`config.mk`:
```
export PLATFORM = asap7
export DESIGN_NAME = servo_pwm_4ch
export DESIGN_NICKNAME = d
export VERILOG_FILES = /design/src/rtl/servo_pwm_4ch.sv
export SDC_FILE = /design/constraint.sdc
export NUM_CORES = 1
export LEC_CHECK = 0
export BUFFER_PORTS_ARGS = -buffer_cell BUFx4_ASAP7_75t_R
export CAP_MARGIN = 20
export CORE_AREA = 1 1 18.9 15.6
export CORNER = WC
export DETAILED_ROUTE_END_ITERATION = 8
export DIE_AREA = 0 0 19.9 16.6
export GPL_TIMING_DRIVEN = 0
export MAX_ROUTING_LAYER = M5
export PLACE_DENSITY = 0.83
export SYNTH_ARGS = -nofsm -noshare
export SYNTH_HDL_FRONTEND = slang
export SYNTH_SLANG_ARGS = --single-unit
```
`constraint.sdc`:
```
# times in ps, capacitances in fF
create_clock -name clk -period 1473 [get_ports clk]
set_input_delay 220.95 -clock clk [delete_from_list [all_inputs] [get_ports clk]]
set_output_delay 220.95 -clock clk [all_outputs]
set_load 2 [all_outputs]
```
`src/rtl/servo_pwm_4ch.sv`:
```
// Four-channel hobby-servo PWM generator with a shared frame counter.
// Define SERVO_SLEW_EN to limit the applied-angle change per frame to SLEW_DEG.
module servo_pwm_4ch #(
    parameter int FRAME_TICKS = 1000000,
    parameter int MIN_TICKS   = 25000,
    parameter int DEG_TICKS   = 556,
    parameter int SLEW_DEG    = 2,
    parameter int CNT_W       = $clog2(FRAME_TICKS)
) (
    input  logic       clk,
    input  logic       rst,
    input  logic       enable,
    input  logic [7:0] angle1,
    input  logic [7:0] angle2,
    input  logic [7:0] angle3,
    input  logic [7:0] angle4,
    output logic       pwm1,
    output logic       pwm2,
    output logic       pwm3,
    output logic       pwm4,
    output logic       frame_tick
);

    localparam logic [CNT_W-1:0] CNT_LAST = CNT_W'(FRAME_TICKS - 1);
    localparam logic [7:0]       MAX_DEG  = 8'd180;

    // The widest pulse must end before the frame does.
    if (MIN_TICKS + 180 * DEG_TICKS >= FRAME_TICKS) begin : g_bad_timing
        $fatal(1, "servo_pwm_4ch: MIN_TICKS + 180*DEG_TICKS must be below FRAME_TICKS");
    end
    if (SLEW_DEG < 0) begin : g_bad_slew
        $fatal(1, "servo_pwm_4ch: SLEW_DEG must not be negative");
    end

    logic [CNT_W-1:0] cnt_reg;
    logic [CNT_W-1:0] cnt_next;
    logic             sample;
    logic [7:0]       angle_vec [4];
    logic [3:0]       pwm_vec;

    assign angle_vec[0] = angle1;
    assign angle_vec[1] = angle2;
    assign angle_vec[2] = angle3;
    assign angle_vec[3] = angle4;

    assign sample     = enable && (cnt_reg == CNT_LAST);
    assign frame_tick = enable && (cnt_reg == '0);

    // Parking at the last count makes the first enabled edge a sample edge.
    always_comb begin
        cnt_next = CNT_LAST;
        if (enable) begin
            cnt_next = (cnt_reg == CNT_LAST) ? '0 : cnt_reg + CNT_W'(1);
        end
    end

    always_ff @(posedge clk or posedge rst) begin
        if (rst) begin
            cnt_reg <= CNT_LAST;
        end else begin
            cnt_reg <= cnt_next;
        end
    end

    for (genvar gi = 0; gi < 4; gi++) begin : g_ch
        logic [7:0]       target;
        logic [7:0]       cur_reg;
        logic [7:0]       cur_next;
        logic [CNT_W-1:0] width_reg;
        logic [CNT_W-1:0] width_next;
        logic             pwm_reg;

        assign target = (angle_vec[gi] > MAX_DEG) ? MAX_DEG : angle_vec[gi];

`ifdef SERVO_SLEW_EN
        localparam logic [7:0] STEP = (SLEW_DEG > 180) ? 8'd180 : 8'(SLEW_DEG);
        logic [7:0] up_gap;
        logic [7:0] dn_gap;

        always_comb begin
            up_gap   = target - cur_reg;
            dn_gap   = cur_reg - target;
            cur_next = cur_reg;
            if (target > cur_reg) begin
                cur_next = cur_reg + ((up_gap > STEP) ? STEP : up_gap);
            end else if (target < cur_reg) begin
                cur_next = cur_reg - ((dn_gap > STEP) ? STEP : dn_gap);
            end
        end
`else
        assign cur_next = target;
`endif

        assign width_next = CNT_W'(MIN_TICKS) + CNT_W'(cur_next) * CNT_W'(DEG_TICKS);

        always_ff @(posedge clk or posedge rst) begin
            if (rst) begin
                cur_reg   <= '0;
                width_reg <= CNT_W'(MIN_TICKS);
                pwm_reg   <= 1'b0;
            end else begin
                if (sample) begin
                    cur_reg   <= cur_next;
                    width_reg <= width_next;
                end
                pwm_reg <= enable && (cnt_reg < width_reg);
            end
        end

        assign pwm_vec[gi] = pwm_reg;
    end

    assign pwm1 = pwm_vec[0];
    assign pwm2 = pwm_vec[1];
    assign pwm3 = pwm_vec[2];
    assign pwm4 = pwm_vec[3];

endmodule

```
* Word-level counts from Yosys, hierarchy flattened
Index checks and enable logic that the tools add are counted.
Word-level totals: input bits 35, bits in registers 104, output and inout bits 5, logic and storage cells 40
Operators by class: $mul 4, equal/unequal tests 1, mux-type cells 6, reduce and logical (&&, ||, !) cells 7, $lt $le $gt $ge 8, $add $sub $neg 5
Operators with widths (number):
- $lt 20x20->1 | 4
- $add 15x18->19 const A | 4
- $mul 8x8->16 const B | 4
- $mux 20 | 2
- $gt 8x8->1 const B | 4
- $mux 8 | 4
- $add 20x1->20 const B | 1
- $eq 20x20->1 const B | 1
- $logic_not 20->1 | 1
- $logic_and 1x1->1 | 6

* Longest topological paths before layout
Gate-level depths: netlist (run 1).
depth in word-level cells 4, mapped depth 22, gate-level depth less buffers 19

* Worst setup path after synthesis (run 1)
OpenSTA, ideal clock, no wires.
path type input-to-reg, start point in angle2[0], end point reg g_ch[1].width_reg[16], setup slack 163.6 ps, stages on the path 19, arrival 1274.6 ps, path buffers 3, data required time 1438.2 ps, library setup time 34.8 ps, cells stage by stage BUFx2 > OR3x1 > OR4x1 > BUFx3 > NAND2x1 > BUFx2 > AND2x2 > INVx1 > NOR2x1 > FAx1 > INVx1 > FAx1 > FAx1 > OA31x2 > AND3x1 > AND4x1 > AO211x2 > MAJx2 > AO21x1
Between the ends: longest elaborated chain between the ends 4
Ends and longest elaborated chain:
- start: declaration | line 14 | input logic [7:0] angle2,
- $gt 8x8->1 | line 73 | assign target = (angle_vec[gi] > MAX_DEG) ? MAX_DEG : angle_vec[gi];
- $mux 8 (*) | line 73
- $mul 8x8->16 (*) | line 94 | assign width_next = CNT_W'(MIN_TICKS) + CNT_W'(cur_next) * CNT_W'(DEG_TICKS);
- $add 15x18->19 (*) | line 94
- end signal: assignment | line 99 | width_reg <= CNT_W'(MIN_TICKS);
- end signal: assignment | line 104 | width_reg <= width_next;
- end: declaration | line 69 | logic [CNT_W-1:0] width_reg;
Every way passes the cells marked *; elsewhere a longest branch is shown, timed or not. A chain may end at the register's enable or synchronous reset.

* Worst setup path in the final report (run 1)
start point in angle2[3], end point reg g_ch[1].width_reg[16]
Same word-level chain as after synthesis.

==> results.sh, run 1 <==
export IMPL_wl_um=3297
export IMPL_root_buffer="BUFx4"
export IMPL_drv_cap=0
export IMPL_worst_pin_slew_ps=225.1
export IMPL_overflow=0
export IMPL_utilization_pct=67.74
export IMPL_grt_pass1_wl_um=5301
export IMPL_gp_congestion=0.6898
export IMPL_hold_buffers=0
export IMPL_final_period_utilization_pct=90.87
export IMPL_clkLatencyLatePin_ps=98
export IMPL_vias=12630
export IMPL_via_per_inst=8.237
export IMPL_track_usage_pct=15.69
export IMPL_worstSetupPathType="input pin to flip-flop"
export IMPL_cts_inserted_buffers=9
export IMPL_ys_types=43
export IMPL_cts_path_max_buffers=2
export IMPL_syn_avg_cell_area_um2=0.1242
export IMPL_grt_start_max_net_pins=34
export IMPL_portBuffers=26
export IMPL_report_final_slew_viol_count=0
export IMPL_layout_drive_gt1_share_pct=37.28
export IMPL_max_slew_margin_pct=29.67
export IMPL_initial_core_util_pct=63.18
export IMPL_status="finished clean"
export IMPL_setup_tns_final_ps=0
export IMPL_synthToLayoutAreaGrowth_pct=7.228
export IMPL_routedWlPerCell_um=2.151
export IMPL_worstPathMaxFanout=10
export IMPL_crit_path_end_kind="flip-flop"
export IMPL_critPathRequiredTime_ps=1542
export IMPL_reg2reg_depth=10
export IMPL_min_path_type="flip-flop to flip-flop"
export IMPL_leakagePower_nw=1729
export IMPL_powerDensity_nw_per_um2=2111
export IMPL_cp_start_kind="input pin"
export IMPL_syn_inst=1301
export IMPL_die_area_um2=330.3
export IMPL_first_pass_iters=4
export IMPL_wl_m2_um=1188
export IMPL_cts_resized=0
export IMPL_numClockSinks=84
export IMPL_coreArea_um2=255.8
export IMPL_grt_pass1_vias=11170
export IMPL_n_antenna_cell=0
export IMPL_max_vdd_ir_drop_mv=0.8346
export IMPL_cts_max_level=3
export IMPL_cts_setup_buffers=0
export IMPL_rows=53
export IMPL_largest_reg_flops=60
export IMPL_yosysWarnings=1
export IMPL_hp_start="g_ch[1].width_reg[4]$_DFFE_PP0P_"
export IMPL_hold_depth=1
export IMPL_cts_tree="built"
export IMPL_die_y_um=16.60
export IMPL_fmax_mhz=747.1
export IMPL_dr_wl_m4_um=501
export IMPL_seq_area_frac_synth_pct=19.71
export IMPL_ant_nets=0
export IMPL_drt_iter0_drc=309
export IMPL_startpoint="angle2[3]"
export IMPL_hold_violations=0
export IMPL_fin_crit_ps=1339
export IMPL_die_w_um=19.90
export IMPL_syn_area_um2=161.6
export IMPL_crit_arrival_ps=1408
export IMPL_dp_hpwl_um=2596
export IMPL_clkTransAtPathRegs_ps=36
export IMPL_grt_setup_unrepaired="false"
export IMPL_m3_length_um=1581
export IMPL_synth_seq_cells=84
export IMPL_skew_ps=8.487
export IMPL_async_flop_share_pct=100.0
export IMPL_setup_viol=0
export IMPL_finalNetCount=1486
export IMPL_drc=0
export IMPL_ioPinCount=40
export IMPL_rr_startpoint="cnt_reg[2]$_DFF_PP1_"
export IMPL_synthFlopType="DFFASRHQNx1"
[power by group]
group / switching [W] / internal (W) / leakage [nW] / total, W
Sequential: 0.0000166 / 0.0000784 / 207 / 0.0000952
Combinational: 0.000111 / 0.000126 / 1490 / 0.000239
Clock: 0.0000181 / 0.0000139 / 27.2 / 0.0000320
Total: 0.000146 / 0.000218 / 1730 / 0.000366
[worst paths after layout]
path | to | slack [ps]
worst max-delay path | g_ch[1].width_reg[16]$_DFFE_PP0P_ | 134
worst min-delay path | g_ch[1].width_reg[4]$_DFFE_PP0P_ | 83
worst max register to register | cnt_reg[19]$_DFF_PP1_ | 674
worst min register to register | g_ch[1].width_reg[4]$_DFFE_PP0P_ | 83
max in group asynchronous | g_ch[2].width_reg[3]$_DFFE_PP1P_ | 1173
min in group asynchronous | pwm1$_DFF_PP0_ | 155
[cells by family after synthesis]
group	Yosys count	share of synthesized area (%)
simple gates	449	25.78
compound gates	359	27.53
buf+inv	211	7.245
xor+xnor	136	13.50
flops	84	19.71
fa+ha+maj	61	6.217
other cells	1	0.02707
[synth_stat cells (2+ instances only)]
| library cell | n | area, um^2 |
|---|---|---|
| AND2x2 | 61 | 5.336 |
| AND3x1 | 95 | 8.311 |
| AND4x1 | 33 | 3.368 |
| AND5x1 | 9 | 1.050 |
| AO211x2 | 11 | 2.566 |
| AO21x1 | 96 | 8.398 |
| AO221x1 | 16 | 2.333 |
| AO222x2 | 3 | 0.5249 |
| AO22x1 | 7 | 0.9185 |
| AO31x2 | 8 | 1.866 |
| AO32x1 | 10 | 1.166 |
| AO33x2 | 2 | 0.2916 |
| AOI211x1 | 15 | 2.624 |
| AOI21x1 | 26 | 3.033 |
| AOI221x1 | 5 | 1.021 |
| AOI22x1 | 11 | 1.604 |
| BUFx2 | 78 | 5.686 |
| BUFx3 | 4 | 0.3499 |
| DFFASRHQNx1 | 84 | 31.84 |
| FAx1 | 28 | 5.715 |
| INVx1 | 127 | 5.555 |
| INVx2 | 2 | 0.1166 |
| MAJx2 | 33 | 4.330 |
| NAND2x1 | 68 | 5.949 |
| NAND3x1 | 9 | 1.443 |
| NOR2x1 | 51 | 4.461 |
| NOR3x1 | 9 | 1.443 |
| OA211x2 | 42 | 4.899 |
| OA21x2 | 49 | 5.001 |
| OA222x2 | 3 | 0.5249 |
| OA22x2 | 5 | 0.7290 |
| OA31x2 | 9 | 1.968 |
| OAI21x1 | 33 | 3.849 |
| OAI22x1 | 7 | 1.021 |
| OR2x2 | 40 | 3.499 |
| OR3x1 | 53 | 4.636 |
| OR4x1 | 19 | 1.939 |
| XNOR2x2 | 91 | 14.59 |
| XOR2x2 | 45 | 7.217 |
[final cells by class]
type	instances	area [um^2]
fillers	1313	82.51
inverters	129	5.715
well taps	106	3.091
clock buffers	12	1.371
clock inverters	3	0.2479
plain buffers	82	6.036
repair buffers	28	3.295
multi-input cells	1005	118.0
flip-flops and latches	84	31.84
tie cells	84	3.674
[placed cells by master, fill, tap and decap left out, drive strengths merged, types with 33 or more instances in the layout]
master	netlist	routed
INV	129	132
BUF	82	122
AO21	96	96
AND3	95	95
XNOR2	91	91
DFFASRHQN	84	84
TIEHI	1	84
NAND2	68	68
AND2	61	61
OR3	54	54
NOR2	51	51
OA21	49	49
XOR2	45	45
OA211	42	42
OR2	40	40
AND4	33	33
MAJ	33	33
OAI21	33	33
[metal layers]
layer,share of wire [%],GRT usage [%]
M7,0,-
M6,0,-
M5,0.79,1.004
M4,15,3.405
M3,48,23.24
M2,36,31.21
[per-stage QoR]
| stage | setup slack, ps | area, um^2 | hold slack, ps | cells | total power, W |
|---|---|---|---|---|---|
| 6_report | 134.5 | 173.3 | 82.73 | 1533 | 0.0003657 |
| 5_1_grt | 89.66 | 173.3 | 86.65 | 1533 | 0.0003783 |
| 4_1_cts | 134.7 | 173.3 | 83.53 | 1533 | 0.0003641 |
| 3_5_place_dp | 29.41 | 171.7 | 84.13 | 1518 | 0.0003329 |
| 3_3_place_gp | 39.70 | 171.0 | 82.95 | 1516 | 0.0003293 |
| 2_1_floorplan | 163.6 | 165.2 | 79.22 | 1384 | 0.0003081 |
[worst max-delay path, stage by stage]
cell	delay, ps
BUFx4	35
BUFx3	41
OR3x1	47
OR4x1	72
BUFx3	50
NAND2x1	43
BUFx2	60
AND2x2	54
INVx1	20
NOR2x1	26
FAx1	114
INVx1	40
FAx1	69
FAx1	162
OA31x2	92
AND3x1	54
AND4x1	76
AO211x2	59
MAJx2	40
AO21x1	28
(Power assumes the default switching activity.)
==> run 2: changes to the inputs <==
--- a/config.mk
+++ b/config.mk
@@ -12,8 +12,8 @@
 export DETAILED_ROUTE_END_ITERATION = 8
 export DIE_AREA = 0 0 19.9 16.6
 export GPL_TIMING_DRIVEN = 0
-export MAX_ROUTING_LAYER = M5
 export PLACE_DENSITY = 0.83
+export REMOVE_ABC_BUFFERS = 1
 export SYNTH_ARGS = -nofsm -noshare
 export SYNTH_HDL_FRONTEND = slang
 export SYNTH_SLANG_ARGS = --single-unit
==> constraint.sdc (replaced) <==
# times in ps, capacitances in fF
create_clock -name clk -period 1473 [get_ports clk]
set_input_delay 73.65 -clock clk [delete_from_list [all_inputs] [get_ports clk]]
set_output_delay 73.65 -clock clk [all_outputs]
set_load 2 [all_outputs]
==> run 2 against run 1 <==
  * Die area is the same
  * Via count shrank 4.5%
  * Critical path depth shrank 3
  * Largest cell class unchanged
==> results.sh, run 2 (synthesis results as in run 1) <==
export IMPL_grt_pass1_wl_um=4976
export IMPL_cts_inserted_buffers=9
export IMPL_clkLatencyLatePin_ps=96
export IMPL_wl_um=2980
export IMPL_vias=12060
export IMPL_crit_arrival_ps=1269
export IMPL_numClockSinks=84
export IMPL_hold_violations=0
export IMPL_die_y_um=16.60
export IMPL_seqPwrFrac_pct=26.9
export IMPL_final_period_utilization_pct=81.77
export IMPL_crit_family="simple AND/OR/NAND/NOR gates"
export IMPL_max_vdd_ir_drop_mv=0.6660
export IMPL_drv_cap=0
export IMPL_cts_max_level=3
export IMPL_dp_hpwl_um=2334
export IMPL_critPathRequiredTime_ps=1537
export IMPL_crit_path_end_kind="flip-flop"
export IMPL_final_common_cell="INVx1"
export IMPL_mostFrequentLayoutCells="INVx1, AO21x1, AND3x1"
export IMPL_track_usage_pct=11.00
export IMPL_combPwrFrac_pct=64.1
export IMPL_largest_reg_flops=60
export IMPL_worstSetupPathType="input pin to flip-flop"
export IMPL_rows=53
export IMPL_die_w_um=19.90
export IMPL_max_slew_margin_pct=18.87
export IMPL_cts_path_max_buffers=2
export IMPL_fmax_mhz=830.2
export IMPL_drt_iter0_drc=267
export IMPL_hold_buffers=0
export IMPL_n_antenna_cell=0
export IMPL_skew_ps=6.770
export IMPL_cp_slowest_stage_delay_ps=167
export IMPL_die_area_um2=330.3
export IMPL_min_path_type="input pin to flip-flop"
export IMPL_powerDensity_nw_per_um2=2129
export IMPL_cts_setup_buffers=0
export IMPL_leakagePower_nw=1708
export IMPL_coreArea_um2=255.8
export IMPL_path_cells="BUFx4 -> INVx1 -> OR4x1 -> NAND2x1 -> AND2x2 -> INVx1 -> NOR2x1 -> FAx1 -> INVx1 -> FAx1 -> FAx1 -> OA31x2 -> AND3x1 -> AND4x1 -> AO211x2 -> MAJx2 -> AO21x1"
export IMPL_initial_core_util_pct=63.18
export IMPL_swShare_pct=39.15
export IMPL_layout_drive_gt1_share_pct=34.58
export IMPL_first_pass_iters=4
export IMPL_fin_crit_ps=1205
export IMPL_setup_viol=0
export IMPL_drc=0
export IMPL_finalNetCount=1427
export IMPL_ioPinCount=40
export IMPL_grt_start_max_net_pins=35
export IMPL_intPower_w=0.0002188
export IMPL_grt_pass1_vias=10860
export IMPL_placed_area_um2=168.4
export IMPL_clock_power_share_pct=9.0
export IMPL_cts_resized=0
export IMPL_worstPathMaxFanout=16
export IMPL_ant_nets=0
export IMPL_routedWlPerCell_um=2.022
export IMPL_synthToLayoutAreaGrowth_pct=5.333
export IMPL_cp_start_kind="input pin"
export IMPL_cts_tree="built"
export IMPL_p_sw_w=0.0001418
export IMPL_setup_tns_final_ps=0
export IMPL_worst_pin_slew_ps=259.6
export IMPL_portBuffers=39
export IMPL_gp_congestion=0.5653
export IMPL_postLayoutCellArea_um2=170.2
export IMPL_fill_cells=1350
export IMPL_grt_setup_unrepaired="false"
export IMPL_overflow=0
export IMPL_crit_slowest_cell="FAx1"
export IMPL_clkTransAtPathRegs_ps=37
export IMPL_worst_path_buf_inv=4
export IMPL_via_per_inst=8.181
export IMPL_report_final_slew_viol_count=0
export IMPL_root_buffer="BUFx4"
export IMPL_status="finished clean"
-- run 2: changes by cell type in the layout (fill, tap and decap cells not counted), sizes merged --
| cell | before | now |
|---|---|---|
| BUF | 122 | 63 |
-- run 2: layout make-up --
cell class	instances	area, um^2	share of cell area (%)
clock buffer	12	1.473	0.8652
tap	106	3.091	1.816
inverter	129	5.715	3.358
sequential	84	31.84	18.71
tie	84	3.674	2.159
multi-input combinational	1005	118.0	69.32
timing repair buffer	51	6.182	3.632
clock inverter	3	0.2333	0.1371
-- run 2: through the flow --
step | utilization (%) | hold WS, ps | power [W] | cells | worst slack (ps)
after floorplan | - | 64.62 | 0.0003010 | 1302 | 348.0
after global placement | 65.00 | 83.58 | 0.0003240 | 1447 | 184.7
after detailed placement | 65.85 | 84.45 | 0.0003300 | 1458 | 171.6
after CTS | 66.52 | 2.701 | 0.0003621 | 1473 | 270.7
after global routing | 66.55 | 19.42 | 0.0003763 | 1474 | 220.1
final | 66.55 | 22.49 | 0.0003623 | 1474 | 268.5
-- run 2: path summary, 6_finish.rpt --
path | depth (start not counted) | startpoint | endpoint | slack [ps]
hold reg to reg | 1 | g_ch[1].width_reg[6]$_DFFE_PP0P_ | g_ch[1].width_reg[6]$_DFFE_PP0P_ | 83
setup / recovery | 17 | angle2[2] | g_ch[1].width_reg[16]$_DFFE_PP0P_ | 268
setup reg to reg | 10 | cnt_reg[2]$_DFF_PP1_ | cnt_reg[17]$_DFF_PP1_ | 669
hold / removal | 2 | enable | cnt_reg[3]$_DFF_PP1_ | 22
max in group asynchronous | 4 | rst | g_ch[0].width_reg[7]$_DFFE_PP1P_ | 1303
min in group asynchronous | 3 | rst | pwm3$_DFF_PP0_ | 29
-- run 2: metal layers --
metal | track usage [%] | wire length, um
M3 | 22.22 | 1519
M2 | 28.01 | 1108
M6 | 0 | 3
M7 | 0 | 0
M4 | 1.811 | 309
M5 | 1.396 | 37
-- run 2: power by group through the flow --
stage / combinational [W] / clock [W] / sequential, W
after detailed placement: 0.000232 / 0 / 0.0000985
after global placement: 0.000225 / 0 / 0.0000986
after floorplan: 0.000206 / 0 / 0.0000954
final: 0.000232 / 0.0000327 / 0.0000973
after global routing: 0.000243 / 0.0000346 / 0.0000987
after CTS: 0.000232 / 0.0000329 / 0.0000972
